==> config.mk <==
export PLATFORM = ihp-sg13g2
export DESIGN_NAME = mem_arbiter_flat
export DESIGN_NICKNAME = d
export VERILOG_FILES = /design/src/rtl/mem_arbiter_if.sv /design/src/rtl/mem_arbiter.sv /design/src/flat_wrapper.sv
export SDC_FILE = /design/constraint.sdc
export NUM_CORES = 1
export LEC_CHECK = 0
export BUFFER_PORTS_ARGS = -buffer_cell sg13g2_buf_2
export CORE_MARGIN = 30
export CORE_UTILIZATION = 45
export DETAILED_ROUTE_END_ITERATION = 12
export HOLD_SLACK_MARGIN = 0.15
export PLACE_DENSITY = 0.88
export SLEW_MARGIN = 10
export SYNTH_ARGS = -nofsm -noshare
export SYNTH_HDL_FRONTEND = slang
export SYNTH_SLANG_ARGS = --single-unit
==> constraint.sdc <==
create_clock -name clk -period 1.55 [get_ports clk]
set_input_delay 0.155 -clock clk [delete_from_list [all_inputs] [get_ports clk]]
set_output_delay 0.155 -clock clk [all_outputs]
set_load 0.05 [all_outputs]
==> src/rtl/mem_arbiter_if.sv <==
// Memory arbiter bus: I/D miss requests, write-through stores, main memory
// port and cache fill return path. "slave" is the arbiter's view, "master"
// is the view of the surrounding caches and memory.
interface mem_arbiter_if #(
  parameter int ADDR_W      = 16,
  parameter int DATA_W      = 16,
  parameter int BLOCK_WORDS = 8
);
  localparam int WORD_IDX_W = $clog2(BLOCK_WORDS);

  // cache-side requests
  logic                  i_miss_req;
  logic [ADDR_W-1:0]     i_miss_addr;
  logic                  d_miss_req;
  logic [ADDR_W-1:0]     d_miss_addr;
  logic                  d_wr_req;
  logic [ADDR_W-1:0]     d_wr_addr;
  logic [DATA_W-1:0]     d_wr_data;
  logic                  d_wr_ack;
  // main memory port
  logic                  mem_en;
  logic                  mem_wr;
  logic [ADDR_W-1:0]     mem_addr;
  logic [DATA_W-1:0]     mem_data_in;
  logic [DATA_W-1:0]     mem_data_out;
  logic                  mem_data_valid;
  // fill return path
  logic [DATA_W-1:0]     fill_data;
  logic [WORD_IDX_W-1:0] fill_word;
  logic                  i_fill_we;
  logic                  d_fill_we;
  logic                  i_fill_done;
  logic                  d_fill_done;
  logic                  busy;

  modport slave (
    input  i_miss_req, i_miss_addr, d_miss_req, d_miss_addr,
           d_wr_req, d_wr_addr, d_wr_data, mem_data_out, mem_data_valid,
    output d_wr_ack, mem_en, mem_wr, mem_addr, mem_data_in,
           fill_data, fill_word, i_fill_we, d_fill_we,
           i_fill_done, d_fill_done, busy
  );

  modport master (
    output i_miss_req, i_miss_addr, d_miss_req, d_miss_addr,
           d_wr_req, d_wr_addr, d_wr_data, mem_data_out, mem_data_valid,
    input  d_wr_ack, mem_en, mem_wr, mem_addr, mem_data_in,
           fill_data, fill_word, i_fill_we, d_fill_we,
           i_fill_done, d_fill_done, busy
  );
endinterface

==> src/rtl/mem_arbiter.sv <==
// Arbiter sharing one pipelined main memory between I-cache fills, D-cache
// fills and single-word write-through stores. Grants are non-preemptive;
// stores win, and simultaneous misses alternate by the side served last.
module mem_arbiter #(
  parameter int ADDR_W      = 16,
  parameter int DATA_W      = 16,
  parameter int BLOCK_WORDS = 8
) (
  input  logic          clk,
  input  logic          rst_n,
  mem_arbiter_if.slave  bus
);
  localparam int OFF_W = $clog2(2 * BLOCK_WORDS);  // byte offset bits in a block
  localparam int CNT_W = $clog2(BLOCK_WORDS);      // word index bits

  localparam logic [1:0] IDLE    = 2'd0;
  localparam logic [1:0] I_FILL  = 2'd1;
  localparam logic [1:0] D_FILL  = 2'd2;
  localparam logic [1:0] D_WRITE = 2'd3;

  localparam logic [CNT_W:0]   ISSUE_MAX = (CNT_W + 1)'(BLOCK_WORDS);
  localparam logic [CNT_W-1:0] LAST_BEAT = CNT_W'(BLOCK_WORDS - 1);

  logic [1:0]        state, state_next;
  logic [ADDR_W-1:0] base, base_next;
  logic [CNT_W:0]    issue_cnt, issue_next;  // one extra bit so it can saturate
  logic [CNT_W-1:0]  beat_cnt, beat_next;
  logic              last_d, last_d_next;

  logic fill_state, issuing, last_beat;

  // next-state, grant and counter logic
  always_comb begin
    state_next  = state;
    base_next   = base;
    issue_next  = issue_cnt;
    beat_next   = beat_cnt;
    last_d_next = last_d;
    case (state)
      IDLE: begin
        if (bus.d_wr_req) begin
          state_next = D_WRITE;
        end else if (bus.i_miss_req && (!bus.d_miss_req || last_d)) begin
          state_next = I_FILL;
          base_next  = {bus.i_miss_addr[ADDR_W-1:OFF_W], {OFF_W{1'b0}}};
        end else if (bus.d_miss_req) begin
          state_next = D_FILL;
          base_next  = {bus.d_miss_addr[ADDR_W-1:OFF_W], {OFF_W{1'b0}}};
        end
      end
      D_WRITE: state_next = IDLE;
      I_FILL, D_FILL: begin
        if (issue_cnt < ISSUE_MAX) issue_next = issue_cnt + 1'b1;
        if (bus.mem_data_valid) begin
          if (beat_cnt == LAST_BEAT) begin
            state_next  = IDLE;
            issue_next  = '0;
            beat_next   = '0;
            last_d_next = (state == D_FILL);
          end else begin
            beat_next = beat_cnt + 1'b1;
          end
        end
      end
      default: state_next = IDLE;
    endcase
  end

  // state registers; reset aborts any fill in progress
  always_ff @(posedge clk or negedge rst_n) begin
    if (!rst_n) begin
      state     <= IDLE;
      base      <= '0;
      issue_cnt <= '0;
      beat_cnt  <= '0;
      last_d    <= 1'b0;
    end else begin
      state     <= state_next;
      base      <= base_next;
      issue_cnt <= issue_next;
      beat_cnt  <= beat_next;
      last_d    <= last_d_next;
    end
  end

  assign fill_state = (state == I_FILL) || (state == D_FILL);
  assign issuing    = fill_state && (issue_cnt < ISSUE_MAX);
  assign last_beat  = (beat_cnt == LAST_BEAT);

  // memory port: fill reads walk the block, stores pass straight through
  assign bus.mem_en      = issuing || (state == D_WRITE);
  assign bus.mem_wr      = (state == D_WRITE);
  assign bus.mem_addr    = (state == D_WRITE) ? bus.d_wr_addr :
                           issuing ? base + ADDR_W'({issue_cnt[CNT_W-1:0], 1'b0}) :
                           {ADDR_W{1'b0}};
  assign bus.mem_data_in = (state == D_WRITE) ? bus.d_wr_data : {DATA_W{1'b0}};
  assign bus.d_wr_ack    = (state == D_WRITE);
  assign bus.busy        = (state != IDLE);

  // fill return: returns outside a fill state are dropped
  assign bus.fill_data   = bus.mem_data_out;
  assign bus.fill_word   = beat_cnt;
  assign bus.i_fill_we   = (state == I_FILL) && bus.mem_data_valid;
  assign bus.d_fill_we   = (state == D_FILL) && bus.mem_data_valid;
  assign bus.i_fill_done = bus.i_fill_we && last_beat;
  assign bus.d_fill_done = bus.d_fill_we && last_beat;
endmodule

==> src/flat_wrapper.sv <==
// flat-port wrapper written by rule: the top's interface ports become plain ports
module mem_arbiter_flat 
#(
  parameter int ADDR_W      = 16,
  parameter int DATA_W      = 16,
  parameter int BLOCK_WORDS = 8
)
  (clk, rst_n, bus_i_miss_req, bus_i_miss_addr, bus_d_miss_req, bus_d_miss_addr, bus_d_wr_req, bus_d_wr_addr, bus_d_wr_data, bus_mem_data_out, bus_mem_data_valid, bus_d_wr_ack, bus_mem_en, bus_mem_wr, bus_mem_addr, bus_mem_data_in, bus_fill_data, bus_fill_word, bus_i_fill_we, bus_d_fill_we, bus_i_fill_done, bus_d_fill_done, bus_busy);
  mem_arbiter_if #(.ADDR_W(ADDR_W), .DATA_W(DATA_W), .BLOCK_WORDS(BLOCK_WORDS)) bus_i ();
  input  logic clk;
  input  logic rst_n;
  input wire logic [$bits(bus_i.i_miss_req)-1:0] bus_i_miss_req;
  input wire logic [$bits(bus_i.i_miss_addr)-1:0] bus_i_miss_addr;
  input wire logic [$bits(bus_i.d_miss_req)-1:0] bus_d_miss_req;
  input wire logic [$bits(bus_i.d_miss_addr)-1:0] bus_d_miss_addr;
  input wire logic [$bits(bus_i.d_wr_req)-1:0] bus_d_wr_req;
  input wire logic [$bits(bus_i.d_wr_addr)-1:0] bus_d_wr_addr;
  input wire logic [$bits(bus_i.d_wr_data)-1:0] bus_d_wr_data;
  input wire logic [$bits(bus_i.mem_data_out)-1:0] bus_mem_data_out;
  input wire logic [$bits(bus_i.mem_data_valid)-1:0] bus_mem_data_valid;
  output wire logic [$bits(bus_i.d_wr_ack)-1:0] bus_d_wr_ack;
  output wire logic [$bits(bus_i.mem_en)-1:0] bus_mem_en;
  output wire logic [$bits(bus_i.mem_wr)-1:0] bus_mem_wr;
  output wire logic [$bits(bus_i.mem_addr)-1:0] bus_mem_addr;
  output wire logic [$bits(bus_i.mem_data_in)-1:0] bus_mem_data_in;
  output wire logic [$bits(bus_i.fill_data)-1:0] bus_fill_data;
  output wire logic [$bits(bus_i.fill_word)-1:0] bus_fill_word;
  output wire logic [$bits(bus_i.i_fill_we)-1:0] bus_i_fill_we;
  output wire logic [$bits(bus_i.d_fill_we)-1:0] bus_d_fill_we;
  output wire logic [$bits(bus_i.i_fill_done)-1:0] bus_i_fill_done;
  output wire logic [$bits(bus_i.d_fill_done)-1:0] bus_d_fill_done;
  output wire logic [$bits(bus_i.busy)-1:0] bus_busy;
  assign bus_i.i_miss_req = bus_i_miss_req;
  assign bus_i.i_miss_addr = bus_i_miss_addr;
  assign bus_i.d_miss_req = bus_d_miss_req;
  assign bus_i.d_miss_addr = bus_d_miss_addr;
  assign bus_i.d_wr_req = bus_d_wr_req;
  assign bus_i.d_wr_addr = bus_d_wr_addr;
  assign bus_i.d_wr_data = bus_d_wr_data;
  assign bus_i.mem_data_out = bus_mem_data_out;
  assign bus_i.mem_data_valid = bus_mem_data_valid;
  assign bus_d_wr_ack = bus_i.d_wr_ack;
  assign bus_mem_en = bus_i.mem_en;
  assign bus_mem_wr = bus_i.mem_wr;
  assign bus_mem_addr = bus_i.mem_addr;
  assign bus_mem_data_in = bus_i.mem_data_in;
  assign bus_fill_data = bus_i.fill_data;
  assign bus_fill_word = bus_i.fill_word;
  assign bus_i_fill_we = bus_i.i_fill_we;
  assign bus_d_fill_we = bus_i.d_fill_we;
  assign bus_i_fill_done = bus_i.i_fill_done;
  assign bus_d_fill_done = bus_i.d_fill_done;
  assign bus_busy = bus_i.busy;
  mem_arbiter #(.ADDR_W(ADDR_W), .DATA_W(DATA_W), .BLOCK_WORDS(BLOCK_WORDS)) u_core (.clk(clk), .rst_n(rst_n), .bus(bus_i));
endmodule
# ---- Word-level counts from Yosys, hierarchy flattened
# Cells that the tools add are included.
# W data, S select, Z words.
dict set report word_totals {
  register_bits 26
  output_inout_bits 59
}
dict set report op_classes {
  n_lt_le_gt_ge 1
  n_eq_ne 7
  reduce_logical 18
  mux 15
  n_bitwise 1
  n_addsub 3
}
# operator n
set ops {}
lappend ops {{$mux W16} 5}
lappend ops {{$add A16 B4 Y16} 1}
lappend ops {{$mux W4} 3}
lappend ops {{$mux W2} 5}
lappend ops {{$reduce_and A3 Y1} 3}
lappend ops {{$logic_and A1 B1 Y1} 6}
lappend ops {{$pmux W2 S3} 1}
lappend ops {{$add A4 B1 Y4 const B} 1}
lappend ops {{$eq A2 B2 Y1 const B} 2}
lappend ops {{$lt A4 B4 Y1 const B} 1}
lappend ops {{$ne A4 B3 Y1 const B} 1}
lappend ops {{$reduce_bool A2 Y1} 2}
lappend ops {{$add A3 B1 Y3 const B} 1}
lappend ops {{$eq A3 B3 Y1 const B} 1}
lappend ops {{$logic_or A1 B1 Y1} 3}
lappend ops {{$mux W3} 1}
lappend ops {{$eq A2 B1 Y1 const B} 1}
lappend ops {{$logic_not A2 Y1} 1}
lappend ops {{$ne A2 B1 Y1 const B} 1}
lappend ops {{$ne A2 B2 Y1 const B} 1}
lappend ops {{$reduce_and A2 Y1} 1}
lappend ops {{$reduce_or A2 Y1} 1}
lappend ops {{$logic_not A1 Y1} 1}
lappend ops {{$not A1 Y1} 1}

# ---- Longest topological paths before layout
# Gate-level depths: netlist of run 1.
dict set report depth {
  ltp_word 6
  mapped_depth 7
  ltp_nobuf 4
}

# ---- Least setup slack after synthesis of run 1
# No wires, ideal clock.
dict set report synth_path {
  path_kind {flip-flop to output port}
  startpoint {register u_core.beat_cnt[0] (netlist: u_core.bus.fill_word[0])}
  endpoint {output bus_i_fill_done}
  path_stages_with_launch 3
  path_slack_ns 0.226
  required_time_ns 1.395
  t_arrival_ns 1.169
  cell_sequence {dfrbpq_1 > nand4_1 > nor3_1}
}
dict set report synth_between {
  elab_chain_len 2
}
# item line_no
set synth_rtl {}
lappend synth_rtl {{start: declaration} mem_arbiter.sv:27} ;# logic [CNT_W-1:0] beat_cnt, beat_next;
lappend synth_rtl {{start signal: assignment} mem_arbiter.sv:81} ;# beat_cnt <= beat_next;
lappend synth_rtl {{$eq A3 B3 Y1} mem_arbiter.sv:88} ;# assign last_beat = (beat_cnt == LAST_BEAT);
lappend synth_rtl {{$logic_and A1 B1 Y1} mem_arbiter.sv:105} ;# assign bus.i_fill_done = bus.i_fill_we && last_beat;
lappend synth_rtl {{end: declaration} flat_wrapper.sv:30} ;# output wire logic [$bits(bus_i.i_fill_done)-1:0] bus_i_fill_done;
# Every way passes these cells.

# ---- Final worst setup path of run 1
dict set report layout_path {
  startpoint {register u_core.state[0]}
  endpoint {output bus_mem_data_in[0]}
}
dict set report layout_between {
  elab_chain_len 2
}
# item line_no
set layout_rtl {}
lappend layout_rtl {{start: declaration} mem_arbiter.sv:24} ;# logic [1:0] state, state_next;
lappend layout_rtl {{start signal: assignment} mem_arbiter.sv:78} ;# state <= state_next;
lappend layout_rtl {{$eq A2 B2 Y1} mem_arbiter.sv:96} ;# assign bus.mem_data_in = (state == D_WRITE) ? bus.d_wr_data : {DATA_W{1'b0}};
lappend layout_rtl {{$mux W16} mem_arbiter.sv:96}
lappend layout_rtl {{end: declaration} flat_wrapper.sv:25} ;# output wire logic [$bits(bus_i.mem_data_in)-1:0] bus_mem_data_in;
# Every way passes these cells.

==> results of run 1 <==
-- power breakdown --
part	internal, mW	switching (mW)
sequential	1.11	0.130
combinational	0.679	1.51
clock	0.122	0.111
-- cell type report --
cell class              instances  area, um^2
fillers                       333        2240
clock buffers                   5        72.6
repair buffers                125        1100
flip-flops and latches         22        1080
inverters                      44         245
multi-input cells             113        1200
clock inverters                 2        10.9
-- per-stage QoR --
step / cell area, um^2 / worst slack [ns] / std cells / hold WS [ns]
2_1_floorplan: 2820 / 0.226 / 210 / 0.252
3_3_place_gp: 3590 / 0.313 / 301 / 0.290
3_5_place_dp: 3590 / 0.295 / 301 / 0.291
4_1_cts: 3690 / 0.0825 / 309 / 0.191
5_1_grt: 3710 / 0.0411 / 311 / 0.197
6_report: 3710 / 0.142 / 311 / 0.191
-- cell usage after synthesis, types with 4 or more instances --
cell,number,area [um^2]
inv_1,43,234
a22oi_1,28,304
a21oi_1,4,36.3
o21ai_1,11,99.8
nand4_1,4,43.5
buf_1,21,152
and2_1,21,191
mux2_1,12,218
buf_2,5,45.4
nor2_1,13,94.3
dfrbpq_1,22,1080
-- cells by family after synthesis --
kind of cell | count (synthesis) | share of synthesized area, %
AOI/OAI and AO/OA | 44 | 16.1
buffers and inverters | 75 | 19.3
xor gates and xnor gates | 4 | 2.06
DFF | 22 | 38.3
and+or+nand+nor | 53 | 16.6
muxes | 12 | 7.73
-- routing by layer --
| metal | routed length, um | vias to the layer above |
|---|---|---|
| Metal5 | 0 | - |
| Metal4 | 217 | 0 |
| Metal3 | 4300 | 27 |
| Metal2 | 4210 | 703 |
| Metal1 | - | 886 |
-- flip-flops by register name, indices dropped and copies added, names as in the netlist --
register              cells
u_core.last_d             1
u_core.bus.fill_word      3
u_core.base              12
u_core.state              2
u_core.issue_cnt          4
-- what timing repair did --
item                                    CTS  global route
endpoints found under the hold margin     1             0
gates resized for setup                   0             1
hold buffers                              1             0
endpoints found under the setup margin    0             8
setup buffers                             0             2
-- worst min-delay path by stage --
stage / start / end / slack, ns
floorplan: rst_n / u_core.base[10] / 0.25
global placement: u_core.base[11] / u_core.base[11] / 0.29
detailed placement: u_core.base[12] / u_core.base[12] / 0.29
CTS: bus_d_wr_req / u_core.state[0] / 0.19
global route: bus_mem_data_valid / u_core.bus.fill_word[0] / 0.20
finish: bus_d_wr_req / u_core.state[0] / 0.19
-- critical path: stages (launching register included) --
cell	delay, ns
dfrbpq_1	0.19
buf_1	0.16
and2_2	0.19
buf_1	0.11
buf_1	0.15
and2_1	0.12
buf_2	0.15
==> results.toml, run 1 <==
[logic_synthesis]
syn_area_per_cell_um2 = 13.4
yosysSeqAreaShare_pct = 38.3
synth-seq-cells = 22
syn_inst = 210
yosysUniqueCellTypes = 24
yosys_warnings = 1
synth_nets = 296
syn_area_um2 = 2820
synth-main-ff-cell = "dfrbpq_1"

[grt]
grt_most_used_layer = "Metal2"
grt_pass1_wl_um = 12100
antenna_found_initial = 0
metal2_usage_pct = 13.2
grt_use_metal4_pct = 0.186
grt_use_metal3_pct = 10.3
globalRouteOverflowTotal = 0
grt_max_degree = 9
grt_use_total_pct = 5.84
grt_pass1_vias = 1643

[floorplanning]
die_h_um = 139
rows = 20
start_util_pct = 47.3
pin_count = 145
dieWidth_um = 139
core_area_um2 = 5950
die_area_um2 = 19400
tap_cells = 0

[worst_setup_path]
reg2reg_slack_ns = 0.50
worstSetupStartpoint = "u_core.state[0]"
reg2reg_to = "u_core.base[13]"
crit_path_end_kind = "output port"
cp_max_fo = 8
worstPathRequired_ns = 1.39
path_class = "reg2out"
r2r.worst_path.cells = 4
setup.worst_path.start_class = "flop"
cp.arrival_ns = 1.25
crit_end = "bus_mem_data_in[0]"
timing.rr.start = "u_core.last_d"

[final_layout]
drive_above_1_share_pct = 36.0
antenna_cells = 0
area_delta_synth_final_pct = 31.7
fin_util_pct = 62.3
final_common_cell = "buf_2"
mostFrequentLayoutCells = "104 x buf_2, 45 x inv_1, 28 x a22oi_1"
final_net_count = 397

[routing]
ant_nets = 0
avgViaCountPerCell = 5.20
wl_per_cell_um = 28.1
drtIter0Drc = 58
drt_first_pass_iters = 4
drt_wl_total_um = 8730
vias = 1616
drc = 0

[cts]
cts_max_level = 2
cts_tree = "done"
clkTransAtPathRegs_ns = 0.04
cts_sinks = 22
cts_buffer_depth = 2
clk_latency_ns = 0.18
clockRootBuffer = "buf_4"
cts_buffers = 5

[timing]
slew_viol_final = 0
timing.fmax_ghz = 0.710
drv_fanout = 0
grt_setup_unrepaired = "false"
min_period_over_period_pct = 90.8
setup_violations = 0
fin_crit_ns = 1.41
hold_viol = 0
finClkSkew_ns = 0.00166
worst_pin_slew_ns = 0.296
slew_headroom_pct = 88.2
fin_setup_tns_ns = 0

[placed_design]
hpwl_um = 7790
routabilityCongestion = 0.614
numPortBuffers = 104

[worst_hold_path]
hold_path_depth = 3
hold_path.class = "in2reg"

[power]
p_leak_nw = 162
vdd_ir_drop_max_mv = 4.06
finalPower_mw = 3.66
p_per_area_nw_per_um2 = 987

[job]
cap_violations = 0

[run_status]
status = "completed"
(Power assumes the default switching activity.)
==> inputs of run 2 (changes only) <==
REMOVE_ABC_BUFFERS = 1   (was unset)
==> run 2 against run 1 <==
Wire length shrank 0.85%; clock power grew 3%; die area is the same; sequential power is essentially flat; hold slack lost 0.017 ns; non-clock buffer count shrank 2; sequential cell count is the same; largest power group unchanged.
==> results.toml, run 2 (synthesis gave the netlist of run 1 again) <==
[worst_setup_path]
setup.worst_path.start_class = "flop"
crit_path_end_kind = "output port"
worstPathRequired_ns = 1.39
max_stage_delay_ns = 0.22
r2r.worst_path.cells = 5
path_class = "reg2out"
critPathSlowestCell = "dfrbpq_1"
reg2reg_to = "u_core.base[10]"
timing.rr.start = "u_core.state[0]"
cp_max_fo = 8
reg2reg_slack_ns = 0.44
cp_num_buf_inv = 3
worstPathCellList = "xor2_1 > and2_1 > buf_1 > a22oi_1 > inv_1 > buf_2"
cp.arrival_ns = 1.17
crit_family = "buffers and inverters"
critical_path_depth = 6

[floorplanning]
rows = 20
core_area_um2 = 5950
tap_cells = 0
pin_count = 145
die_h_um = 139
die_area_um2 = 19400
start_util_pct = 47.3
dieWidth_um = 139

[cts]
cts_buffer_depth = 2
cts_sinks = 22
clkTransAtPathRegs_ns = 0.04
cts_resized = 0
cts_setup_buffers = 0
cts_max_level = 2
cts_buffers = 5
clk_latency_ns = 0.19
clockRootBuffer = "buf_4"
cts_tree = "done"
ctsHoldBuffers = 0

[placed_design]
place_area_um2 = 3600
numPortBuffers = 104
hpwl_um = 7700
dp_slack_ns = 0.411
routabilityCongestion = 0.633
dp.cells = 302

[power]
finalPower_mw = 3.65
pwr-share-comb_pct = 59.6
vdd_ir_drop_max_mv = 7.90
p_leak_nw = 162
internal-power_mw = 1.90
p_per_area_nw_per_um2 = 990
clkPwrFrac_pct = 6.5
switching_share_pct = 47.9
seqPwrFrac_pct = 33.9
switching_power_mw = 1.75

[final_layout]
layoutNonFillerInstCount = 309
final_area_um2 = 3690
antenna_cells = 0
mostFrequentLayoutCells = "104 x buf_2, 45 x inv_1, 28 x a22oi_1"
final_net_count = 395
final_common_cell = "buf_2"
drive_above_1_share_pct = 35.9
area_delta_synth_final_pct = 30.8
fin_util_pct = 61.9
top_register = "u_core.base"
largest_reg_flops = 12

[timing]
fin_crit_ns = 1.33
slew_headroom_pct = 85.6
min_period_over_period_pct = 85.7
finClkSkew_ns = 0.00165
holdWs_ns = 0.174
worst_pin_slew_ns = 0.361
setup_slack_ns = 0.221
slew_viol_final = 0
hold_viol = 0
grt_setup_unrepaired = "false"
drv_fanout = 0
setup_violations = 0
fin_setup_tns_ns = 0
timing.fmax_ghz = 0.753

[grt]
grt_pass1_wl_um = 12100
antenna_found_initial = 0
grt_max_degree = 9
globalRouteOverflowTotal = 0
grt_use_total_pct = 5.84
grt_pass1_vias = 1585

[routing]
drtIter0Drc = 54
drt_wl_total_um = 8650
wl_metal3_um = 4470
vias = 1584
drc = 0
wl_per_cell_um = 28.0
ant_nets = 0
wl_metal4_um = 88
drt_first_pass_iters = 4
metal2_length_um = 4090
avgViaCountPerCell = 5.13

[run_status]
status = "completed"

[job]
cap_violations = 0

[worst_hold_path]
hold_path.class = "in2async"
==> run 2: power by group through the flow <==
stage,Combinational [mW],Sequential (mW),Clock [mW]
detailed placement,2.18,1.24,0
CTS,2.18,1.24,0.246
finish,2.17,1.23,0.239
global placement,2.14,1.23,0
floorplan,1.41,1.29,0
global route,2.32,1.26,0.261
==> run 2: worst register-to-register path, stage delays in order (launching register included) <==
cell and delay [ns]:
dfrbpq_1 0.20, buf_1 0.14, nor2_2 0.16, o21ai_1 0.23, buf_1 0.17, a22oi_1 0.10
==> run 2: worst max path at each step <==
stage / startpoint / end / slack (ns)
6_report: u_core.state[1] / bus_mem_addr[4] / 0.22
5_1_grt: u_core.state[1] / bus_mem_addr[9] / 0.09
4_1_cts: u_core.state[1] / bus_mem_addr[11] / 0.20
3_5_place_dp: u_core.state[1] / bus_mem_addr[11] / 0.41
3_3_place_gp: u_core.state[1] / bus_mem_data_in[3] / 0.45
2_1_floorplan: u_core.state[1] / bus_mem_addr[10] / 0.08
==> run 2: final cells by class <==
class	instances	area (um^2)
repair buffers	123	1080
inverters	44	245
multi-input cells	113	1200
clock buffers	5	72.6
clock inverters	2	10.9
fillers	339	2270
flip-flops and latches	22	1080
==> run 2: layer usage <==
| metal | vias to the layer above | GRT usage (%) | part of all wire (%) |
|---|---|---|---|
| Metal1 | 877 | - | - |
| Metal2 | 687 | 12.7 | 47 |
| Metal3 | 20 | 10.8 | 52 |
| Metal4 | 0 | 0 | 1.0 |
| Metal5 | - | 0 | 0 |
==> inputs of run 3 (changes only) <==
CELL_PAD_IN_SITES_DETAIL_PLACEMENT = 0   (was unset)
CELL_PAD_IN_SITES_GLOBAL_PLACEMENT = 1   (was unset)
CORE_UTILIZATION = 31   (was 45)
PLACE_DENSITY = unset   (was 0.88)
PLACE_DENSITY_LB_ADDON = 0.1   (was unset)
SETUP_SLACK_MARGIN = 0.3   (was unset)
==> run 3 against run 2 <==
Via count down 0.76%; count of clock-buffer cells in the layout unchanged; sequential share of layout area down 1.6 points; power up 9.3%; critical path type unchanged; critical endpoint is now bus_mem_addr[3]; largest cell class is now non-clock buffers.
==> results.toml, run 3 (synthesis gave the netlist of run 1 again) <==
[worst_setup_path]
worstPathRequired_ns = 1.39
max_stage_delay_ns = 0.20
cp_max_fo = 5
cp.arrival_ns = 1.02
crit_family = "buffers and inverters"
crit_path_end_kind = "output port"
cp_num_buf_inv = 3
r2r.worst_path.cells = 6
path_class = "reg2out"
setup.worst_path.start_class = "flop"
critical_path_depth = 6
critPathSlowestCell = "dfrbpq_2"
worstPathCellList = "xor2_1 > and2_2 > buf_1 > a22oi_1 > inv_1 > buf_2"

[cts]
ctsHoldBuffers = 0
clkTransAtPathRegs_ns = 0.04
cts_max_level = 2
cts_buffer_depth = 2
clk_latency_ns = 0.19
cts_sinks = 22
clockRootBuffer = "buf_4"
cts_tree = "done"
cts_buffers = 5

[final_layout]
antenna_cells = 0
fin_util_pct = 43.6
layoutNonFillerInstCount = 312
final_net_count = 398
top_register = "u_core.base"
final_common_cell = "buf_2"
mostFrequentLayoutCells = "85 x buf_2, 45 x inv_1, 28 x a22oi_1"
multi_input_area_um2 = 1200
fillCellCount = 582
largest_reg_flops = 12
area_delta_synth_final_pct = 39.0
drive_above_1_share_pct = 38.8
regArea_um2 = 1080

[run_status]
status = "completed"

[timing]
slew_viol_final = 0
holdWs_ns = 0.181
drv_fanout = 0
fin_setup_tns_ns = 0
finClkSkew_ns = 0.00241
worst_pin_slew_ns = 0.277
timing.fmax_ghz = 0.851
setup_slack_ns = 0.376
fin_crit_ns = 1.17
slew_headroom_pct = 89.0
hold_viol = 0
min_period_over_period_pct = 75.8
setup_violations = 0
grt_setup_unrepaired = "true"

[floorplanning]
die_area_um2 = 24100
pin_count = 145
tap_cells = 0
dieWidth_um = 155
die_h_um = 155
start_util_pct = 31.4
rows = 25
core_area_um2 = 8980

[power]
vdd_ir_drop_max_mv = 6.27
p_per_area_nw_per_um2 = 1020
p_leak_nw = 340

[routing]
drt_first_pass_iters = 4
avgViaCountPerCell = 5.04
ant_nets = 0
drt_wl_total_um = 9070
wl_metal3_um = 5040
wl_metal4_um = 15
metal2_length_um = 4020
vias = 1572
drc = 0
drtIter0Drc = 55
wl_per_cell_um = 29.1

[grt]
grt_use_total_pct = 4.90
grt_pass1_vias = 1759
grt_pass1_wl_um = 12500
antenna_found_initial = 0
globalRouteOverflowTotal = 0
grt_max_degree = 9

[placed_design]
hpwl_um = 7730
dp.cells = 301
routabilityCongestion = 0.582
dp_slack_ns = 0.263
numPortBuffers = 104

[job]
cap_violations = 0

[worst_hold_path]
hold_path_depth = 3
hold_path.class = "in2reg"
-- run 3: cell count changes in the layout (fill, tap and decap cells not counted), moves of 3 or more --
cell	change
buf_1	-3
buf_2	-19
buf_4	+19
buf_8	+6
-- run 3: worst paths after layout --
check                                 from                 endpoint  slack (ns)
setup / recovery           u_core.state[1]          bus_mem_addr[3]        0.38
hold / removal                bus_d_wr_req          u_core.state[0]        0.18
setup reg to reg           u_core.state[1]           u_core.base[4]        0.41
hold reg to reg            u_core.base[14]          u_core.base[14]        0.29
max in group asynchronous            rst_n          u_core.base[12]        1.04
min in group asynchronous            rst_n  u_core.bus.fill_word[2]        0.22
-- run 3: final cells by class --
| cell class | instances | area share [%] |
|---|---|---|
| clock buffer | 5 | 1.85 |
| clock inverter | 2 | 0.278 |
| inverter | 44 | 6.26 |
| multi-input combinational | 113 | 30.7 |
| sequential | 22 | 27.6 |
| timing repair buffer | 126 | 33.3 |
-- run 3: where the power goes --
part / total [mW] / switching (mW) / internal [mW]
clock: 0.246 / 0.123 / 0.123
sequential: 1.24 / 0.122 / 1.11
combinational: 2.50 / 1.54 / 0.962
-- run 3: layer usage --
metal	up-vias	GRT usage (%)	part of all wire [%]
Metal5	-	0	0
Metal4	0	0	0.17
Metal3	6	9.80	56
Metal2	681	9.71	44
Metal1	885	-	-
-- run 3: per-stage QoR --
stage,total power [mW],cell area [um^2]
global placement,3.43,3590
global route,4.20,3920
finish,3.98,3920
CTS,3.84,3790
detailed placement,3.43,3590
floorplan,2.70,2520
-- run 3: tightest hold or removal path, cell delays in order --
cell and delay, ns:
buf_2 0.06, nor2_1 0.05, a221oi_1 0.07
-- run 3: timing repair --
item | 4_1_cts | 5_1_grt
gates resized for setup | 24 | 17
setup endpoints to repair | 30 | 25
setup buffers | 1 | 3
pin swaps | 2 | 3
endpoints found under the hold margin | 0 | 0
